<file path="src/rtl/fetch_pc_if.sv">
// Fetch PC controller bus: predictor inputs, EX resolution, stall in; PC, redirect and perf counters out.
// Zero-latency wiring only; stall is the sole backpressure, and the master drives it.
interface fetch_pc_if #(
  parameter int XLEN = 32
);
  logic            IF_stall;
  logic            branch_estimation;
  logic [XLEN-1:0] branch_target;
  logic            EX_branch;
  logic            EX_branch_taken;
  logic [XLEN-1:0] EX_branch_target;
  logic            EX_jump;
  logic [XLEN-1:0] EX_jump_target;
  logic [XLEN-1:0] pc;
  logic [XLEN-1:0] next_pc;
  logic            flush;
  logic            mispredict;
  logic [31:0]     branch_count;
  logic [31:0]     mispredict_count;

  modport master (
    output IF_stall, branch_estimation, branch_target,
           EX_branch, EX_branch_taken, EX_branch_target,
           EX_jump, EX_jump_target,
    input  pc, next_pc, flush, mispredict, branch_count, mispredict_count
  );

  modport slave (
    input  IF_stall, branch_estimation, branch_target,
           EX_branch, EX_branch_taken, EX_branch_target,
           EX_jump, EX_jump_target,
    output pc, next_pc, flush, mispredict, branch_count, mispredict_count
  );
endinterface

</file>
<file path="src/rtl/fetch_pc_controller.sv">
// Owns the fetch PC, shadows each prediction through ID/EX and redirects on mispredict/jump (2-cycle penalty).
// Stall holds PC and the ID slot and bubbles EX; a redirect overrides the stall.
module fetch_pc_controller #(
  parameter int              XLEN         = 32,
  parameter logic [XLEN-1:0] RESET_VECTOR = '0
) (
  input  logic     clk,
  input  logic     reset,
  fetch_pc_if.slave bus
);

  typedef struct packed {
    logic            valid;
    logic            pred_taken;
    logic [XLEN-1:0] pred_target;
    logic [XLEN-1:0] fallthrough;
  } slot_t;

  slot_t           s_id_q, s_id_d;
  slot_t           s_ex_q, s_ex_d;
  slot_t           if_fill;
  logic [XLEN-1:0] pc_q, pc_d;
  logic [XLEN-1:0] pc_plus4;
  logic [XLEN-1:0] redirect_target;
  logic [31:0]     branch_count_q, branch_count_d;
  logic [31:0]     mispredict_count_q, mispredict_count_d;
  logic            br_vld;
  logic            jmp_vld;
  logic            dir_wrong;
  logic            tgt_wrong;
  logic            br_mis;
  logic            redirect;

  always_comb begin
    pc_plus4 = pc_q + XLEN'(4);

    if_fill.valid       = 1'b1;
    if_fill.pred_taken  = bus.branch_estimation;
    if_fill.pred_target = bus.branch_target;
    if_fill.fallthrough = pc_plus4;

    // An invalid EX slot (bubble or flushed) makes every EX_* input a don't-care.
    br_vld    = s_ex_q.valid & bus.EX_branch;
    jmp_vld   = s_ex_q.valid & bus.EX_jump;
    dir_wrong = s_ex_q.pred_taken != bus.EX_branch_taken;
    tgt_wrong = s_ex_q.pred_taken & bus.EX_branch_taken &
                (s_ex_q.pred_target != bus.EX_branch_target);
    br_mis    = br_vld & (dir_wrong | tgt_wrong);
    redirect  = jmp_vld | br_mis;

    if (jmp_vld) begin
      redirect_target = bus.EX_jump_target;
    end else if (bus.EX_branch_taken) begin
      redirect_target = bus.EX_branch_target;
    end else begin
      redirect_target = s_ex_q.fallthrough;
    end

    if (redirect) begin
      pc_d = redirect_target;
    end else if (bus.IF_stall) begin
      pc_d = pc_q;
    end else if (bus.branch_estimation) begin
      pc_d = bus.branch_target;
    end else begin
      pc_d = pc_plus4;
    end

    if (redirect) begin
      s_id_d = '0;
      s_ex_d = '0;
    end else if (bus.IF_stall) begin
      s_id_d = s_id_q;
      s_ex_d = '0;
    end else begin
      s_id_d = if_fill;
      s_ex_d = s_id_q;
    end

    // A simultaneous branch+jump still counts the branch even though the jump steers.
    branch_count_d     = branch_count_q + (br_vld ? 32'd1 : 32'd0);
    mispredict_count_d = mispredict_count_q + (br_mis ? 32'd1 : 32'd0);
  end

  always_ff @(posedge clk) begin
    if (reset) begin
      pc_q               <= RESET_VECTOR;
      s_id_q             <= '0;
      s_ex_q             <= '0;
      branch_count_q     <= '0;
      mispredict_count_q <= '0;
    end else begin
      pc_q               <= pc_d;
      s_id_q             <= s_id_d;
      s_ex_q             <= s_ex_d;
      branch_count_q     <= branch_count_d;
      mispredict_count_q <= mispredict_count_d;
    end
  end

  assign bus.pc               = pc_q;
  assign bus.next_pc          = pc_d;
  assign bus.flush            = redirect;
  assign bus.mispredict       = br_mis;
  assign bus.branch_count     = branch_count_q;
  assign bus.mispredict_count = mispredict_count_q;

endmodule

</file>
<file path="src/flat_wrapper.sv">
// flat-port wrapper written by rule: the top's interface ports become plain ports
module fetch_pc_controller_flat 
#(
  parameter int              XLEN         = 32,
  parameter logic [XLEN-1:0] RESET_VECTOR = '0
)
  (clk, reset, bus_IF_stall, bus_branch_estimation, bus_branch_target, bus_EX_branch, bus_EX_branch_taken, bus_EX_branch_target, bus_EX_jump, bus_EX_jump_target, bus_pc, bus_next_pc, bus_flush, bus_mispredict, bus_branch_count, bus_mispredict_count);
  fetch_pc_if #(.XLEN(XLEN)) bus_i ();
  input  logic clk;
  input  logic reset;
  input wire logic [$bits(bus_i.IF_stall)-1:0] bus_IF_stall;
  input wire logic [$bits(bus_i.branch_estimation)-1:0] bus_branch_estimation;
  input wire logic [$bits(bus_i.branch_target)-1:0] bus_branch_target;
  input wire logic [$bits(bus_i.EX_branch)-1:0] bus_EX_branch;
  input wire logic [$bits(bus_i.EX_branch_taken)-1:0] bus_EX_branch_taken;
  input wire logic [$bits(bus_i.EX_branch_target)-1:0] bus_EX_branch_target;
  input wire logic [$bits(bus_i.EX_jump)-1:0] bus_EX_jump;
  input wire logic [$bits(bus_i.EX_jump_target)-1:0] bus_EX_jump_target;
  output wire logic [$bits(bus_i.pc)-1:0] bus_pc;
  output wire logic [$bits(bus_i.next_pc)-1:0] bus_next_pc;
  output wire logic [$bits(bus_i.flush)-1:0] bus_flush;
  output wire logic [$bits(bus_i.mispredict)-1:0] bus_mispredict;
  output wire logic [$bits(bus_i.branch_count)-1:0] bus_branch_count;
  output wire logic [$bits(bus_i.mispredict_count)-1:0] bus_mispredict_count;
  assign bus_i.IF_stall = bus_IF_stall;
  assign bus_i.branch_estimation = bus_branch_estimation;
  assign bus_i.branch_target = bus_branch_target;
  assign bus_i.EX_branch = bus_EX_branch;
  assign bus_i.EX_branch_taken = bus_EX_branch_taken;
  assign bus_i.EX_branch_target = bus_EX_branch_target;
  assign bus_i.EX_jump = bus_EX_jump;
  assign bus_i.EX_jump_target = bus_EX_jump_target;
  assign bus_pc = bus_i.pc;
  assign bus_next_pc = bus_i.next_pc;
  assign bus_flush = bus_i.flush;
  assign bus_mispredict = bus_i.mispredict;
  assign bus_branch_count = bus_i.branch_count;
  assign bus_mispredict_count = bus_i.mispredict_count;
  fetch_pc_controller #(.XLEN(XLEN), .RESET_VECTOR(RESET_VECTOR)) u_core (.clk(clk), .reset(reset), .bus(bus_i));
endmodule
</file>
<file path="config.mk">
export PLATFORM = asap7
export DESIGN_NAME = fetch_pc_controller_flat
export DESIGN_NICKNAME = d
export VERILOG_FILES = /design/src/rtl/fetch_pc_if.sv /design/src/rtl/fetch_pc_controller.sv /design/src/flat_wrapper.sv
export SDC_FILE = /design/constraint.sdc
export NUM_CORES = 1
export LEC_CHECK = 0
export BUFFER_PORTS_ARGS = -buffer_cell BUFx3_ASAP7_75t_R
export CAP_MARGIN = 20
export CORE_AREA = 1.5 1.5 19.4 19.6
export CORNER = BC
export CTS_CLUSTER_DIAMETER = 15
export DETAILED_ROUTE_END_ITERATION = 10
export DIE_AREA = 0 0 20.9 21.1
export MAX_ROUTING_LAYER = M5
export PLACE_DENSITY = 0.79
export SYNTH_ARGS = -nofsm -noshare
export SYNTH_HDL_FRONTEND = slang
export SYNTH_SLANG_ARGS = --single-unit
</file>
<file path="constraint.sdc">
# times in ps, capacitances in fF
create_clock -name clk -period 690 [get_ports clk]
set_input_delay 138 -clock clk [delete_from_list [all_inputs] [get_ports clk]]
set_output_delay 138 -clock clk [all_outputs]
set_load 10 [all_outputs]
</file>
==> impl_metrics.py, run 1 <==
metrics = {
    "detailed_routing": {
        "wire_per_inst_microns": 2.560,
        "ant_nets": 0,
        "vias": 13230,
        "drt-total-wl_microns": 4334,
        "drc_errors": 0,
        "drt_iter0_drc": 342,
        "avgViaCountPerCell": 7.812,
        "first_pass_iters": 4,
    },
    "timing": {
        "fmax_mhz": 1725,
        "max_slew_margin": 0.4404,
        "hold_violations": 0,
        "final_max_slew_viol_count": 0,
        "finalWorstSetupSlack_ps": 110.2,
        "setup_viol": 0,
        "finClkSkew_ps": 5.738,
        "fin_crit_sh": 0.8403,
        "fin_setup_tns_ps": 0,
        "rsz0062_at_grt": "no",
        "fin_crit_ps": 579.8,
        "worst_pin_slew_ps": 179.1,
    },
    "die": {
        "die_w_microns": 20.90,
        "core_sq_um": 318.5,
        "die_h_microns": 21.10,
        "start_util": 0.5428,
        "row_count": 66,
        "design.die.area_sq_um": 441.0,
        "ioPinCount": 233,
    },
    "clock_tree": {
        "ctsRootBufferMaster": "BUFx4",
        "holdBufCountCts": 0,
        "cts_setup_buffers": 0,
        "numCtsBuffers": 27,
        "path_clk_slew_ps": 13,
        "cts_buffer_depth": 3,
        "htreeDepth": 1,
        "clock_latency_ps": 74,
        "cts-resized-gates": 0,
        "cts_tree": "built",
        "clock-sinks": 228,
    },
    "placement": {
        "globalplace.congestion": 0.6074,
        "dp_hpwl_microns": 3185,
        "preCtsSetupSlack_ps": 124.7,
        "portBuffers": 232,
    },
    "critical_path": {
        "slowest_stage": "BUFx3",
        "crit_path_max_incr_delay_ps": 37,
        "cp_max_fo": 37,
        "crit_chain": "BUFx3 > XNOR2x2 > OR5x1 > OR4x1 > OR5x1 > BUFx3 > AOI21x1 > BUFx3 > AOI211x1 > OR2x2 > BUFx3",
        "path_class": "primary input to primary output",
        "startpoint_type": "primary input",
        "cp_top_family": "simple AND/OR/NAND/NOR gates",
        "crit_buf_inv": 4,
        "cp-end-kind": "primary output",
        "crit_arrival_ps": 442,
        "cp.required_ps": 552,
        "cpMostUsedCell": "BUFx3",
    },
    "synth": {
        "netlist_area_sq_um": 172.9,
        "synthFlopType": "DFFHQNx1",
        "synthArstFlopShare": 0,
        "synth_nets": 1460,
        "seq_area_frac_synth": 0.3846,
        "syn_avg_cell_area_sq_um": 0.1274,
        "syn_inst": 1357,
        "synth.distinct_cells": 36,
        "yosys_warnings": 1,
        "ys_ff_latch": 228,
    },
    "power": {
        "peakVddDrop_mv": 2.052,
        "leakage_nw": 126.7,
        "powerDensity_mw_per_mm2": 6282,
        "finalPower_w": 0.001255,
    },
    "global_route": {
        "grt_usage": 0.1494,
        "grt_max_degree": 76,
        "grt_pass1_vias": 12130,
        "grt_overflow_total": 0,
        "grt_pass1_wl_microns": 6545,
    },
    "cells_and_area": {
        "antenna_cells": 0,
        "area_growth_pct": 15.56,
        "final_nets": 1644,
        "final_layout_size_suffix_gt1_frac": 0.3696,
    },
    "run_status": {
        "outcome": "finished clean",
    },
    "flow_run": {
        "drv_cap": 0,
    },
    "min_path": {
        "hp-class": "register to register",
    },
}
[final cells by class]
type,instances,area [sq um]
repair buffers,243,21.32
clock buffers,46,8.034
flip-flops and latches,228,66.48
fillers,1692,118.7
well taps,132,3.849
inverters,135,5.919
clock inverters,3,0.2187
multi-input cells,906,93.95
[report_power, final]
group          total [W]  internal, W  leakage, nW  switching (W)
sequential      0.000538     0.000521         37.3      0.0000176
clock           0.000497     0.000307         7.29       0.000190
combinational   0.000220    0.0000930         82.1       0.000127
total            0.00125     0.000920          127       0.000334
[layout by cell type, fill, tap and decap left out, drive strengths merged]
| cell | netlist | layout |
|---|---|---|
| BUF | 88 | 289 |
| DFFHQN | 228 | 228 |
| INV | 135 | 138 |
| NOR2 | 131 | 131 |
| NAND2 | 114 | 114 |
| OA211 | 79 | 79 |
| AND3 | 74 | 74 |
| OR3 | 61 | 61 |
| OA21 | 55 | 55 |
| AO21 | 54 | 54 |
| AND2 | 44 | 44 |
| XNOR2 | 41 | 41 |
| OR2 | 39 | 39 |
| OR4 | 39 | 39 |
| AOI21 | 34 | 34 |
| OAI21 | 26 | 26 |
| AND4 | 16 | 16 |
| AOI211 | 15 | 15 |
| AO221 | 15 | 15 |
| OR5 | 14 | 14 |
| XOR2 | 11 | 11 |
| OA22 | 9 | 9 |
| AO22 | 6 | 6 |
| AOI22 | 5 | 5 |
| OAI22 | 5 | 5 |
| AO32 | 5 | 5 |
| NOR3 | 4 | 4 |
| AND5 | 3 | 3 |
| AO222 | 3 | 3 |
| NAND3 | 2 | 2 |
| AO211 | 1 | 1 |
| OA222 | 1 | 1 |
[flip-flops by register name (all words and copies together), names as in the netlist]
signal / cells
u_core.bus.branch_count: 32
u_core.bus.mispredict_count: 32
u_core.bus.pc: 32
u_core.s_ex_q: 66
u_core.s_id_q: 66
[metrics by stage]
step	instances	util	hold slack [ps]	instance area, sq um
6_report	1693	0.6272	32.66	199.8
5_1_grt	1693	0.6272	34.02	199.8
4_1_cts	1693	0.6272	33.07	199.8
3_5_place_dp	1644	0.6013	36.01	191.5
3_3_place_gp	1644	0.6013	35.71	191.5
2_1_floorplan	1357	-	34.67	172.9
[worst register-to-register path, stage delays in order (launching register included)]
cell      delay, ps
DFFHQNx1         45
XNOR2x2          29
OR5x1            33
OR4x1            24
OR5x1            31
BUFx3            25
AOI21x1          21
INVx1             8
BUFx3            27
OR3x2            92
BUFx3            57
NOR2x1           17
[kinds of logic after synthesis]
group	after synthesis	share of synthesized area
xor+xnor	52	0.04841
simple gates	541	0.2842
flops	228	0.3846
compound gates	313	0.2108
buf+inv	223	0.07202
[metal layers]
metal / part of all wire / track usage / routed length (microns) / vias to the layer above
M7: 0 / - / 0 / -
M4: 0.12 / 0.03794 / 539 / 178
M5: 0.043 / 0.03220 / 188 / 0
M6: 0 / - / 0 / 0
M1: - / - / - / 5019
M2: 0.36 / 0.2654 / 1570 / 7074
M3: 0.47 / 0.2258 / 2036 / 955
[final timing paths]
check / from / endpoint / slack (ps) / cells past startpoint
max: bus_EX_branch_target[27] / bus_next_pc[1] / 110 / 11
min reg2reg: u_core.s_id_q[64] / u_core.s_ex_q[64] / 33 / 1
max reg2reg: u_core.s_ex_q[59] / u_core.s_ex_q[4] / 268 / 11
min: u_core.s_id_q[64] / u_core.s_ex_q[64] / 33 / 1
[synth_stat cells, types with 16 or more instances]
master	instances	area (sq um)
DFFHQNx1	228	66.48
AO21x1	54	4.724
NAND2x1	113	9.885
AND2x2	44	3.849
OA211x2	79	9.215
NOR2x1	131	11.46
OAI21x1	26	3.033
AOI21x1	34	3.966
BUFx2	79	5.759
XNOR2x2	39	6.255
OR3x1	61	5.336
OA21x2	55	5.613
OR4x1	39	3.980
AND4x1	16	1.633
AND3x1	73	6.386
INVx1	135	5.905
OR2x2	39	3.412
Note: power is estimated with default switching activity, not from simulation.
==> run 2, diff against run 1 <==
--- a/config.mk
+++ b/config.mk
@@ -5,15 +5,16 @@
 export SDC_FILE = /design/constraint.sdc
 export NUM_CORES = 1
 export LEC_CHECK = 0
+export ABC_AREA = 1
 export BUFFER_PORTS_ARGS = -buffer_cell BUFx3_ASAP7_75t_R
 export CAP_MARGIN = 20
-export CORE_AREA = 1.5 1.5 19.4 19.6
+export CORE_AREA = 1.5 1.5 20.6 20.8
 export CORNER = BC
 export CTS_CLUSTER_DIAMETER = 15
 export DETAILED_ROUTE_END_ITERATION = 10
-export DIE_AREA = 0 0 20.9 21.1
+export DIE_AREA = 0 0 22.1 22.3
 export MAX_ROUTING_LAYER = M5
-export PLACE_DENSITY = 0.79
+export PLACE_DENSITY = 0.78
 export SYNTH_ARGS = -nofsm -noshare
 export SYNTH_HDL_FRONTEND = slang
 export SYNTH_SLANG_ARGS = --single-unit
==> constraint.sdc (replaced) <==
# times in ps, capacitances in fF
create_clock -name clk -period 514 [get_ports clk]
set_input_delay 102.8 -clock clk [delete_from_list [all_inputs] [get_ports clk]]
set_output_delay 102.8 -clock clk [all_outputs]
set_load 10 [all_outputs]
==> run 2 against run 1 <==
Compared with the run above:
- die area up 12%
- register-to-register slack worse by 120 ps
- first-iteration DRC count is 19% lower
- non-clock buffer count grew 7
- critical path type is now register to primary output
- largest cell class unchanged
- largest power group unchanged
==> impl_metrics.py, run 2 <==
metrics = {
    "clock_tree": {
        "cts_setup_buffers": 0,
        "path_clk_slew_ps": 13,
        "numCtsBuffers": 27,
        "htreeDepth": 1,
        "ctsRootBufferMaster": "BUFx4",
        "cts-resized-gates": 0,
        "cts_tree": "built",
        "cts_buffer_depth": 3,
        "clock-sinks": 228,
        "holdBufCountCts": 0,
        "clock_latency_ps": 75,
    },
    "cells_and_area": {
        "final_cell_mix": "246 x BUFx3, 228 x DFFHQNx1, 220 x INVx1",
        "nFillCells": 1942,
        "antenna_cells": 0,
        "top_regs": "u_core.s_ex_q x66, u_core.s_id_q x66",
        "layout.cells.non_filler": 1892,
        "final_common_cell": "BUFx3",
        "final_area_sq_um": 213.3,
        "area_growth_pct": 14.24,
        "final_nets": 1836,
        "final_layout_size_suffix_gt1_frac": 0.3131,
    },
    "min_path": {
        "holdPathStages": 2,
        "hold_end": "u_core.s_ex_q[65]",
        "worstHoldStart": "u_core.s_id_q[65]",
        "hp-class": "register to register",
    },
    "critical_path": {
        "cpMostUsedCell": "NOR2x1",
        "cp.required_ps": 411,
        "startpoint_type": "register",
        "path_class": "register to primary output",
        "ff2ff_path_depth": 8,
        "crit_path_max_incr_delay_ps": 50,
        "cp-end-kind": "primary output",
        "r2r_slack_ps": 153,
        "crit_arrival_ps": 377,
        "timing.rr.start": "u_core.s_ex_q[65]",
        "crit_chain": "NOR2x1 > AND2x2 > NAND2x1 > NOR2x1 > NAND2x2 > NOR2x1 > INVx1 > NOR2x1 > NAND2x1 > NAND2x1 > AOI21x1 > NOR2x1 > OAI21x1 > NAND2x1 > BUFx3",
        "cp_max_fo": 6,
        "worstReg2RegEnd": "u_core.s_id_q[0]",
        "slowest_stage": "DFFHQNx1",
    },
    "global_route": {
        "grt_pass1_wl_microns": 7101,
        "grt_usage": 0.1457,
        "grt_pass1_vias": 12890,
        "grt_overflow_total": 0,
        "grt_max_degree": 69,
    },
    "die": {
        "ioPinCount": 233,
        "die_h_microns": 22.30,
        "die_w_microns": 22.10,
        "row_count": 71,
        "design.die.area_sq_um": 492.8,
        "core_sq_um": 365.4,
        "start_util": 0.5109,
    },
    "synth": {
        "synthArstFlopShare": 0,
        "synth_nets": 1640,
        "yosys.area.top_type_share": 0.3561,
        "ys_ff_latch": 228,
        "yosys-top-cells-area": "DFFHQNx1 36%, NAND2x1 8.0%, NOR2x1 7.1%",
        "netlist_area_sq_um": 186.7,
        "syn_inst": 1537,
        "synth_largest_area_cell": "DFFHQNx1",
        "yosys_warnings": 1,
        "seq_area_frac_synth": 0.3561,
        "synth.distinct_cells": 38,
        "syn_avg_cell_area_sq_um": 0.1215,
        "synthFlopType": "DFFHQNx1",
        "synth_common_cells": "228 x DFFHQNx1, 221 x INVx1, 171 x NAND2x1",
        "synth_most_common_cell": "DFFHQNx1",
    },
    "detailed_routing": {
        "first_pass_iters": 7,
        "m4WireLength_microns": 591,
        "drt-m2-wl_microns": 1740,
        "ant_nets": 0,
        "wire_per_inst_microns": 2.516,
        "wl_m3_microns": 2243,
        "avgViaCountPerCell": 7.478,
        "vias": 14150,
        "drt-total-wl_microns": 4761,
        "drc_errors": 0,
        "drt_iter0_drc": 277,
    },
    "run_status": {
        "outcome": "finished clean",
    },
    "placement": {
        "globalplace.congestion": 0.6532,
        "portBuffers": 232,
        "dpl_cell_area_sq_um": 206.5,
        "dp_hpwl_microns": 3641,
        "placedCellCount": 1846,
    },
    "timing": {
        "finClkSkew_ps": 7.810,
        "hold_violations": 0,
        "setup_viol": 0,
        "fin_setup_tns_ps": 0,
        "fin_crit_ps": 479.5,
        "rsz0062_at_grt": "no",
        "max_slew_margin": 0.4501,
        "worst_pin_slew_ps": 176.0,
        "final_max_slew_viol_count": 0,
        "fin_crit_sh": 0.9329,
        "fmax_mhz": 2085,
    },
    "power": {
        "p_seq_frac": 0.440,
        "p_comb_frac": 0.213,
        "leakage_nw": 134.5,
        "powerDensity_mw_per_mm2": 7702,
        "intPower_w": 0.001163,
        "clkPwrFrac": 0.347,
        "swShare": 0.2919,
        "peakVddDrop_mv": 2.776,
        "switchingPower_w": 0.0004794,
    },
    "flow_run": {
        "drv_cap": 0,
    },
}
-- run 2: cell types whose count changed in the layout (fill, tap and decap cells not counted), moves of 35 or more --
cell | before | now
AND3x1 | 73 | 137
NAND2x1 | 113 | 171
INVx1 | 134 | 220
XOR2x2 | 11 | 46
OR3x1 | 60 | 2
XNOR2x2 | 39 | 1
-- run 2: how the worst max path moves through the flow --
stage,from,endpoint,slack (ps)
2_1_floorplan,bus_EX_branch_target[15],bus_next_pc[28],76
3_3_place_gp,bus_EX_branch_target[23],bus_next_pc[22],76
3_5_place_dp,bus_EX_branch_target[23],bus_next_pc[22],75
4_1_cts,u_core.bus.pc[3],bus_next_pc[24],35
5_1_grt,u_core.bus.pc[3],bus_next_pc[24],15
6_report,u_core.bus.pc[3],bus_next_pc[24],34
-- run 2: critical path, delay by kind of cell, from the launching register on --
kind / cells / cell delay [ps]
AND/OR/NAND/NOR: 11 / 181
flip-flops: 1 / 50
buffers and inverters: 2 / 33
AO/OA/AOI/OAI: 2 / 30
-- run 2: metal layers --
| layer | vias up | GRT usage | part of all wire |
|---|---|---|---|
| M7 | - | - | 0 |
| M6 | 0 | - | 0 |
| M5 | 0 | 0.02770 | 0.039 |
| M4 | 187 | 0.03362 | 0.12 |
| M3 | 970 | 0.2218 | 0.47 |
| M2 | 7558 | 0.2626 | 0.37 |
| M1 | 5433 | - | - |
-- run 2: layout make-up --
class | count | area, sq um | share of cell area
clock buffers | 43 | 6.576 | 0.03083
clock inverters | 3 | 0.2187 | 0.001025
inverters | 223 | 9.827 | 0.04608
multi-input cells | 1003 | 103.9 | 0.4873
flip-flops and latches | 228 | 66.48 | 0.3117
well taps | 142 | 4.141 | 0.01941
repair buffers | 250 | 22.10 | 0.1036
-- run 2: logic make-up after synthesis --
group / Yosys count / synth area share
buf+inv: 306 / 0.08723
compound gates: 345 / 0.2047
simple gates: 611 / 0.3116
flops: 228 / 0.3561
xor+xnor: 47 / 0.04037
-- run 2: power by group through the flow --
stage	registers (W)	logic, W	clock network, W
global placement	0.000742	0.000347	0
global route	0.000723	0.000361	0.000591
CTS	0.000723	0.000349	0.000571
finish	0.000722	0.000350	0.000570
detailed placement	0.000743	0.000348	0
floorplan	0.000741	0.000264	0
-- run 2: stage by stage --
| stage | hold slack, ps | setup slack, ps | util | power [W] |
|---|---|---|---|---|
| finish | 38.04 | 34.48 | 0.5836 | 0.001643 |
| global route | 38.02 | 14.68 | 0.5836 | 0.001676 |
| CTS | 36.64 | 35.49 | 0.5836 | 0.001643 |
| detailed placement | 40.29 | 75.34 | 0.5651 | 0.001091 |
| global placement | 39.24 | 75.59 | 0.5651 | 0.001089 |
| floorplan | 38.00 | 76.47 | - | 0.001004 |
==> run 3, diff against run 2 <==
--- a/config.mk
+++ b/config.mk
@@ -8,13 +8,15 @@
 export ABC_AREA = 1
 export BUFFER_PORTS_ARGS = -buffer_cell BUFx3_ASAP7_75t_R
 export CAP_MARGIN = 20
-export CORE_AREA = 1.5 1.5 20.6 20.8
+export CELL_PAD_IN_SITES_DETAIL_PLACEMENT = 1
+export CELL_PAD_IN_SITES_GLOBAL_PLACEMENT = 1
+export CORE_AREA = 1.5 1.5 23 23.2
 export CORNER = BC
 export CTS_CLUSTER_DIAMETER = 15
 export DETAILED_ROUTE_END_ITERATION = 10
-export DIE_AREA = 0 0 22.1 22.3
+export DIE_AREA = 0 0 24.5 24.7
 export MAX_ROUTING_LAYER = M5
-export PLACE_DENSITY = 0.78
+export PLACE_DENSITY_LB_ADDON = 0.1
 export SYNTH_ARGS = -nofsm -noshare
 export SYNTH_HDL_FRONTEND = slang
 export SYNTH_SLANG_ARGS = --single-unit
==> run 3 against run 2 <==
Compared with the run above:
- hold slack got worse by 1.0 ps
- register-to-register slack lost 9.8 ps
- sequential share of layout area rose by 0.068 points
- utilization down 12 points
- critical path depth down 3
- die area is 23% higher
- global-route usage decreased by 1.3 points
- final cell count is 0.21% lower
- flip-flop and latch count did not move
- clock power fell by 7.2%
- count of clock-buffer cells in the layout decreased by 25
==> impl_metrics.py, run 3 (synthesis gave the netlist of run 2 again) <==
metrics = {
    "critical_path": {
        "startpoint_type": "register",
        "cp_max_fo": 6,
        "crit_chain": "NOR2x1 > AND2x2 > NAND2x1 > NOR2x1 > NAND2x2 > NOR2x2 > NAND2x2 > NOR2x2 > XOR2x2 > OAI21x1 > AO21x2 > BUFx3",
        "path_class": "register to primary output",
        "cp.required_ps": 411,
        "crit_path_max_incr_delay_ps": 47,
        "crit_arrival_ps": 372,
        "slowest_stage": "DFFHQNx1",
        "cp-end-kind": "primary output",
    },
    "cells_and_area": {
        "nFillCells": 3063,
        "top_regs": "u_core.s_ex_q x66, u_core.s_id_q x66",
        "area_growth_pct": 13.99,
        "final_nets": 1825,
        "final_layout_size_suffix_gt1_frac": 0.3052,
        "final_common_cell": "BUFx3",
        "final_cell_mix": "245 x BUFx3, 228 x DFFHQNx1, 220 x INVx1",
        "antenna_cells": 0,
    },
    "power": {
        "powerDensity_mw_per_mm2": 7527,
        "finalPower_w": 0.001602,
        "switchingPower_w": 0.0004921,
        "p_seq_frac": 0.450,
        "leakage_nw": 134.2,
        "p_comb_frac": 0.219,
        "intPower_w": 0.001110,
        "clkPwrFrac": 0.330,
        "peakVddDrop_mv": 3.509,
        "swShare": 0.3072,
    },
    "timing": {
        "rsz0062_at_grt": "no",
        "fin_crit_sh": 0.9237,
        "fin_setup_tns_ps": 0,
        "fin_crit_ps": 474.8,
        "hold_violations": 0,
        "fmax_mhz": 2106,
        "setup_viol": 0,
        "hold_slack_ps": 37.00,
        "worst_pin_slew_ps": 159.6,
        "final_max_slew_viol_count": 0,
        "finalWorstSetupSlack_ps": 39.20,
        "finClkSkew_ps": 6.577,
        "max_slew_margin": 0.5011,
    },
    "clock_tree": {
        "clock_latency_ps": 65,
        "numCtsBuffers": 15,
        "clock-sinks": 228,
        "holdBufCountCts": 0,
        "cts-resized-gates": 0,
        "ctsRootBufferMaster": "BUFx8",
        "path_clk_slew_ps": 15,
        "cts_buffer_depth": 3,
        "cts_tree": "built",
        "htreeDepth": 1,
        "cts_setup_buffers": 0,
    },
    "detailed_routing": {
        "first_pass_iters": 6,
        "ant_nets": 0,
        "drc_errors": 0,
        "drt-total-wl_microns": 5277,
        "vias": 13960,
        "wire_per_inst_microns": 2.795,
        "drt_iter0_drc": 301,
        "avgViaCountPerCell": 7.394,
    },
    "global_route": {
        "grt_pass1_wl_microns": 7708,
        "grt_usage": 0.1326,
        "grt_pass1_vias": 12980,
        "grt_max_degree": 63,
        "grt_overflow_total": 0,
    },
    "die": {
        "die_h_microns": 24.70,
        "row_count": 79,
        "start_util": 0.4083,
        "die_w_microns": 24.50,
        "core_sq_um": 457.3,
        "ioPinCount": 233,
        "design.die.area_sq_um": 605.2,
    },
    "placement": {
        "dp_hpwl_microns": 4079,
        "preCtsSetupSlack_ps": 64.42,
        "globalplace.congestion": 0.6612,
        "portBuffers": 232,
    },
    "min_path": {
        "hp-class": "register to register",
    },
    "run_status": {
        "outcome": "finished clean",
    },
    "flow_run": {
        "drv_cap": 0,
    },
}
==> run 3: changes by cell type in the layout (fill, tap and decap cells not counted), sizes merged <==
| cell | delta |
|---|---|
| BUF | -24 |
| CKINVDC | +1 |
| INV | +3 |
==> run 3: power groups by stage <==
| stage | Sequential [W] | Combinational [W] | Clock (W) |
|---|---|---|---|
| finish | 0.000721 | 0.000351 | 0.000529 |
| global route | 0.000721 | 0.000365 | 0.000555 |
| CTS | 0.000722 | 0.000353 | 0.000536 |
| detailed placement | 0.000743 | 0.000352 | 0 |
| global placement | 0.000743 | 0.000351 | 0 |
| floorplan | 0.000741 | 0.000264 | 0 |
==> run 3: worst max-delay path, delay by kind of cell, from the launching register on <==
| family | cells | cell delay (ps) |
|---|---|---|
| xor gates and xnor gates | 1 | 33 |
| DFF | 1 | 47 |
| AOI/OAI and AO/OA | 2 | 35 |
| buffers and inverters | 1 | 21 |
| and+or+nand+nor | 8 | 158 |
==> run 3: layout make-up <==
| class | count | area [sq um] | area share |
|---|---|---|---|
| inverters | 223 | 9.827 | 0.04618 |
| repair buffers | 251 | 22.31 | 0.1048 |
| clock buffers | 18 | 4.841 | 0.02275 |
| flip-flops and latches | 228 | 66.48 | 0.3124 |
| well taps | 158 | 4.607 | 0.02165 |
| multi-input cells | 1003 | 103.9 | 0.4884 |
| clock inverters | 7 | 0.8165 | 0.003837 |
==> run 3: per-stage QoR <==
step,std cells,utilization,instance area [sq um]
3_5_place_dp,1863,0.4530,207.2
5_1_grt,1888,0.4654,212.8
4_1_cts,1888,0.4654,212.8
2_1_floorplan,1537,-,186.7
3_3_place_gp,1863,0.4530,207.2
6_report,1888,0.4654,212.8
==> run 3: routing by layer <==
layer  track usage  part of all wire  vias to the layer above  wire [microns]
M6               -                 0                        0               0
M5         0.02652             0.040                        0             210
M1               -                 -                     5402               -
M2          0.2592              0.44                     7712            2313
M4         0.02295             0.081                      163             427
M7               -                 0                        -               0
M3          0.1902              0.44                      683            2326
==> run 3: final timing paths <==
kind / from / end / slack (ps) / cells after the start
min: u_core.s_id_q[36] / u_core.s_ex_q[36] / 37 / 2
max reg2reg: u_core.s_ex_q[65] / u_core.s_id_q[25] / 143 / 7
min reg2reg: u_core.s_id_q[36] / u_core.s_ex_q[36] / 37 / 2
max: u_core.bus.pc[2] / bus_next_pc[25] / 39 / 12
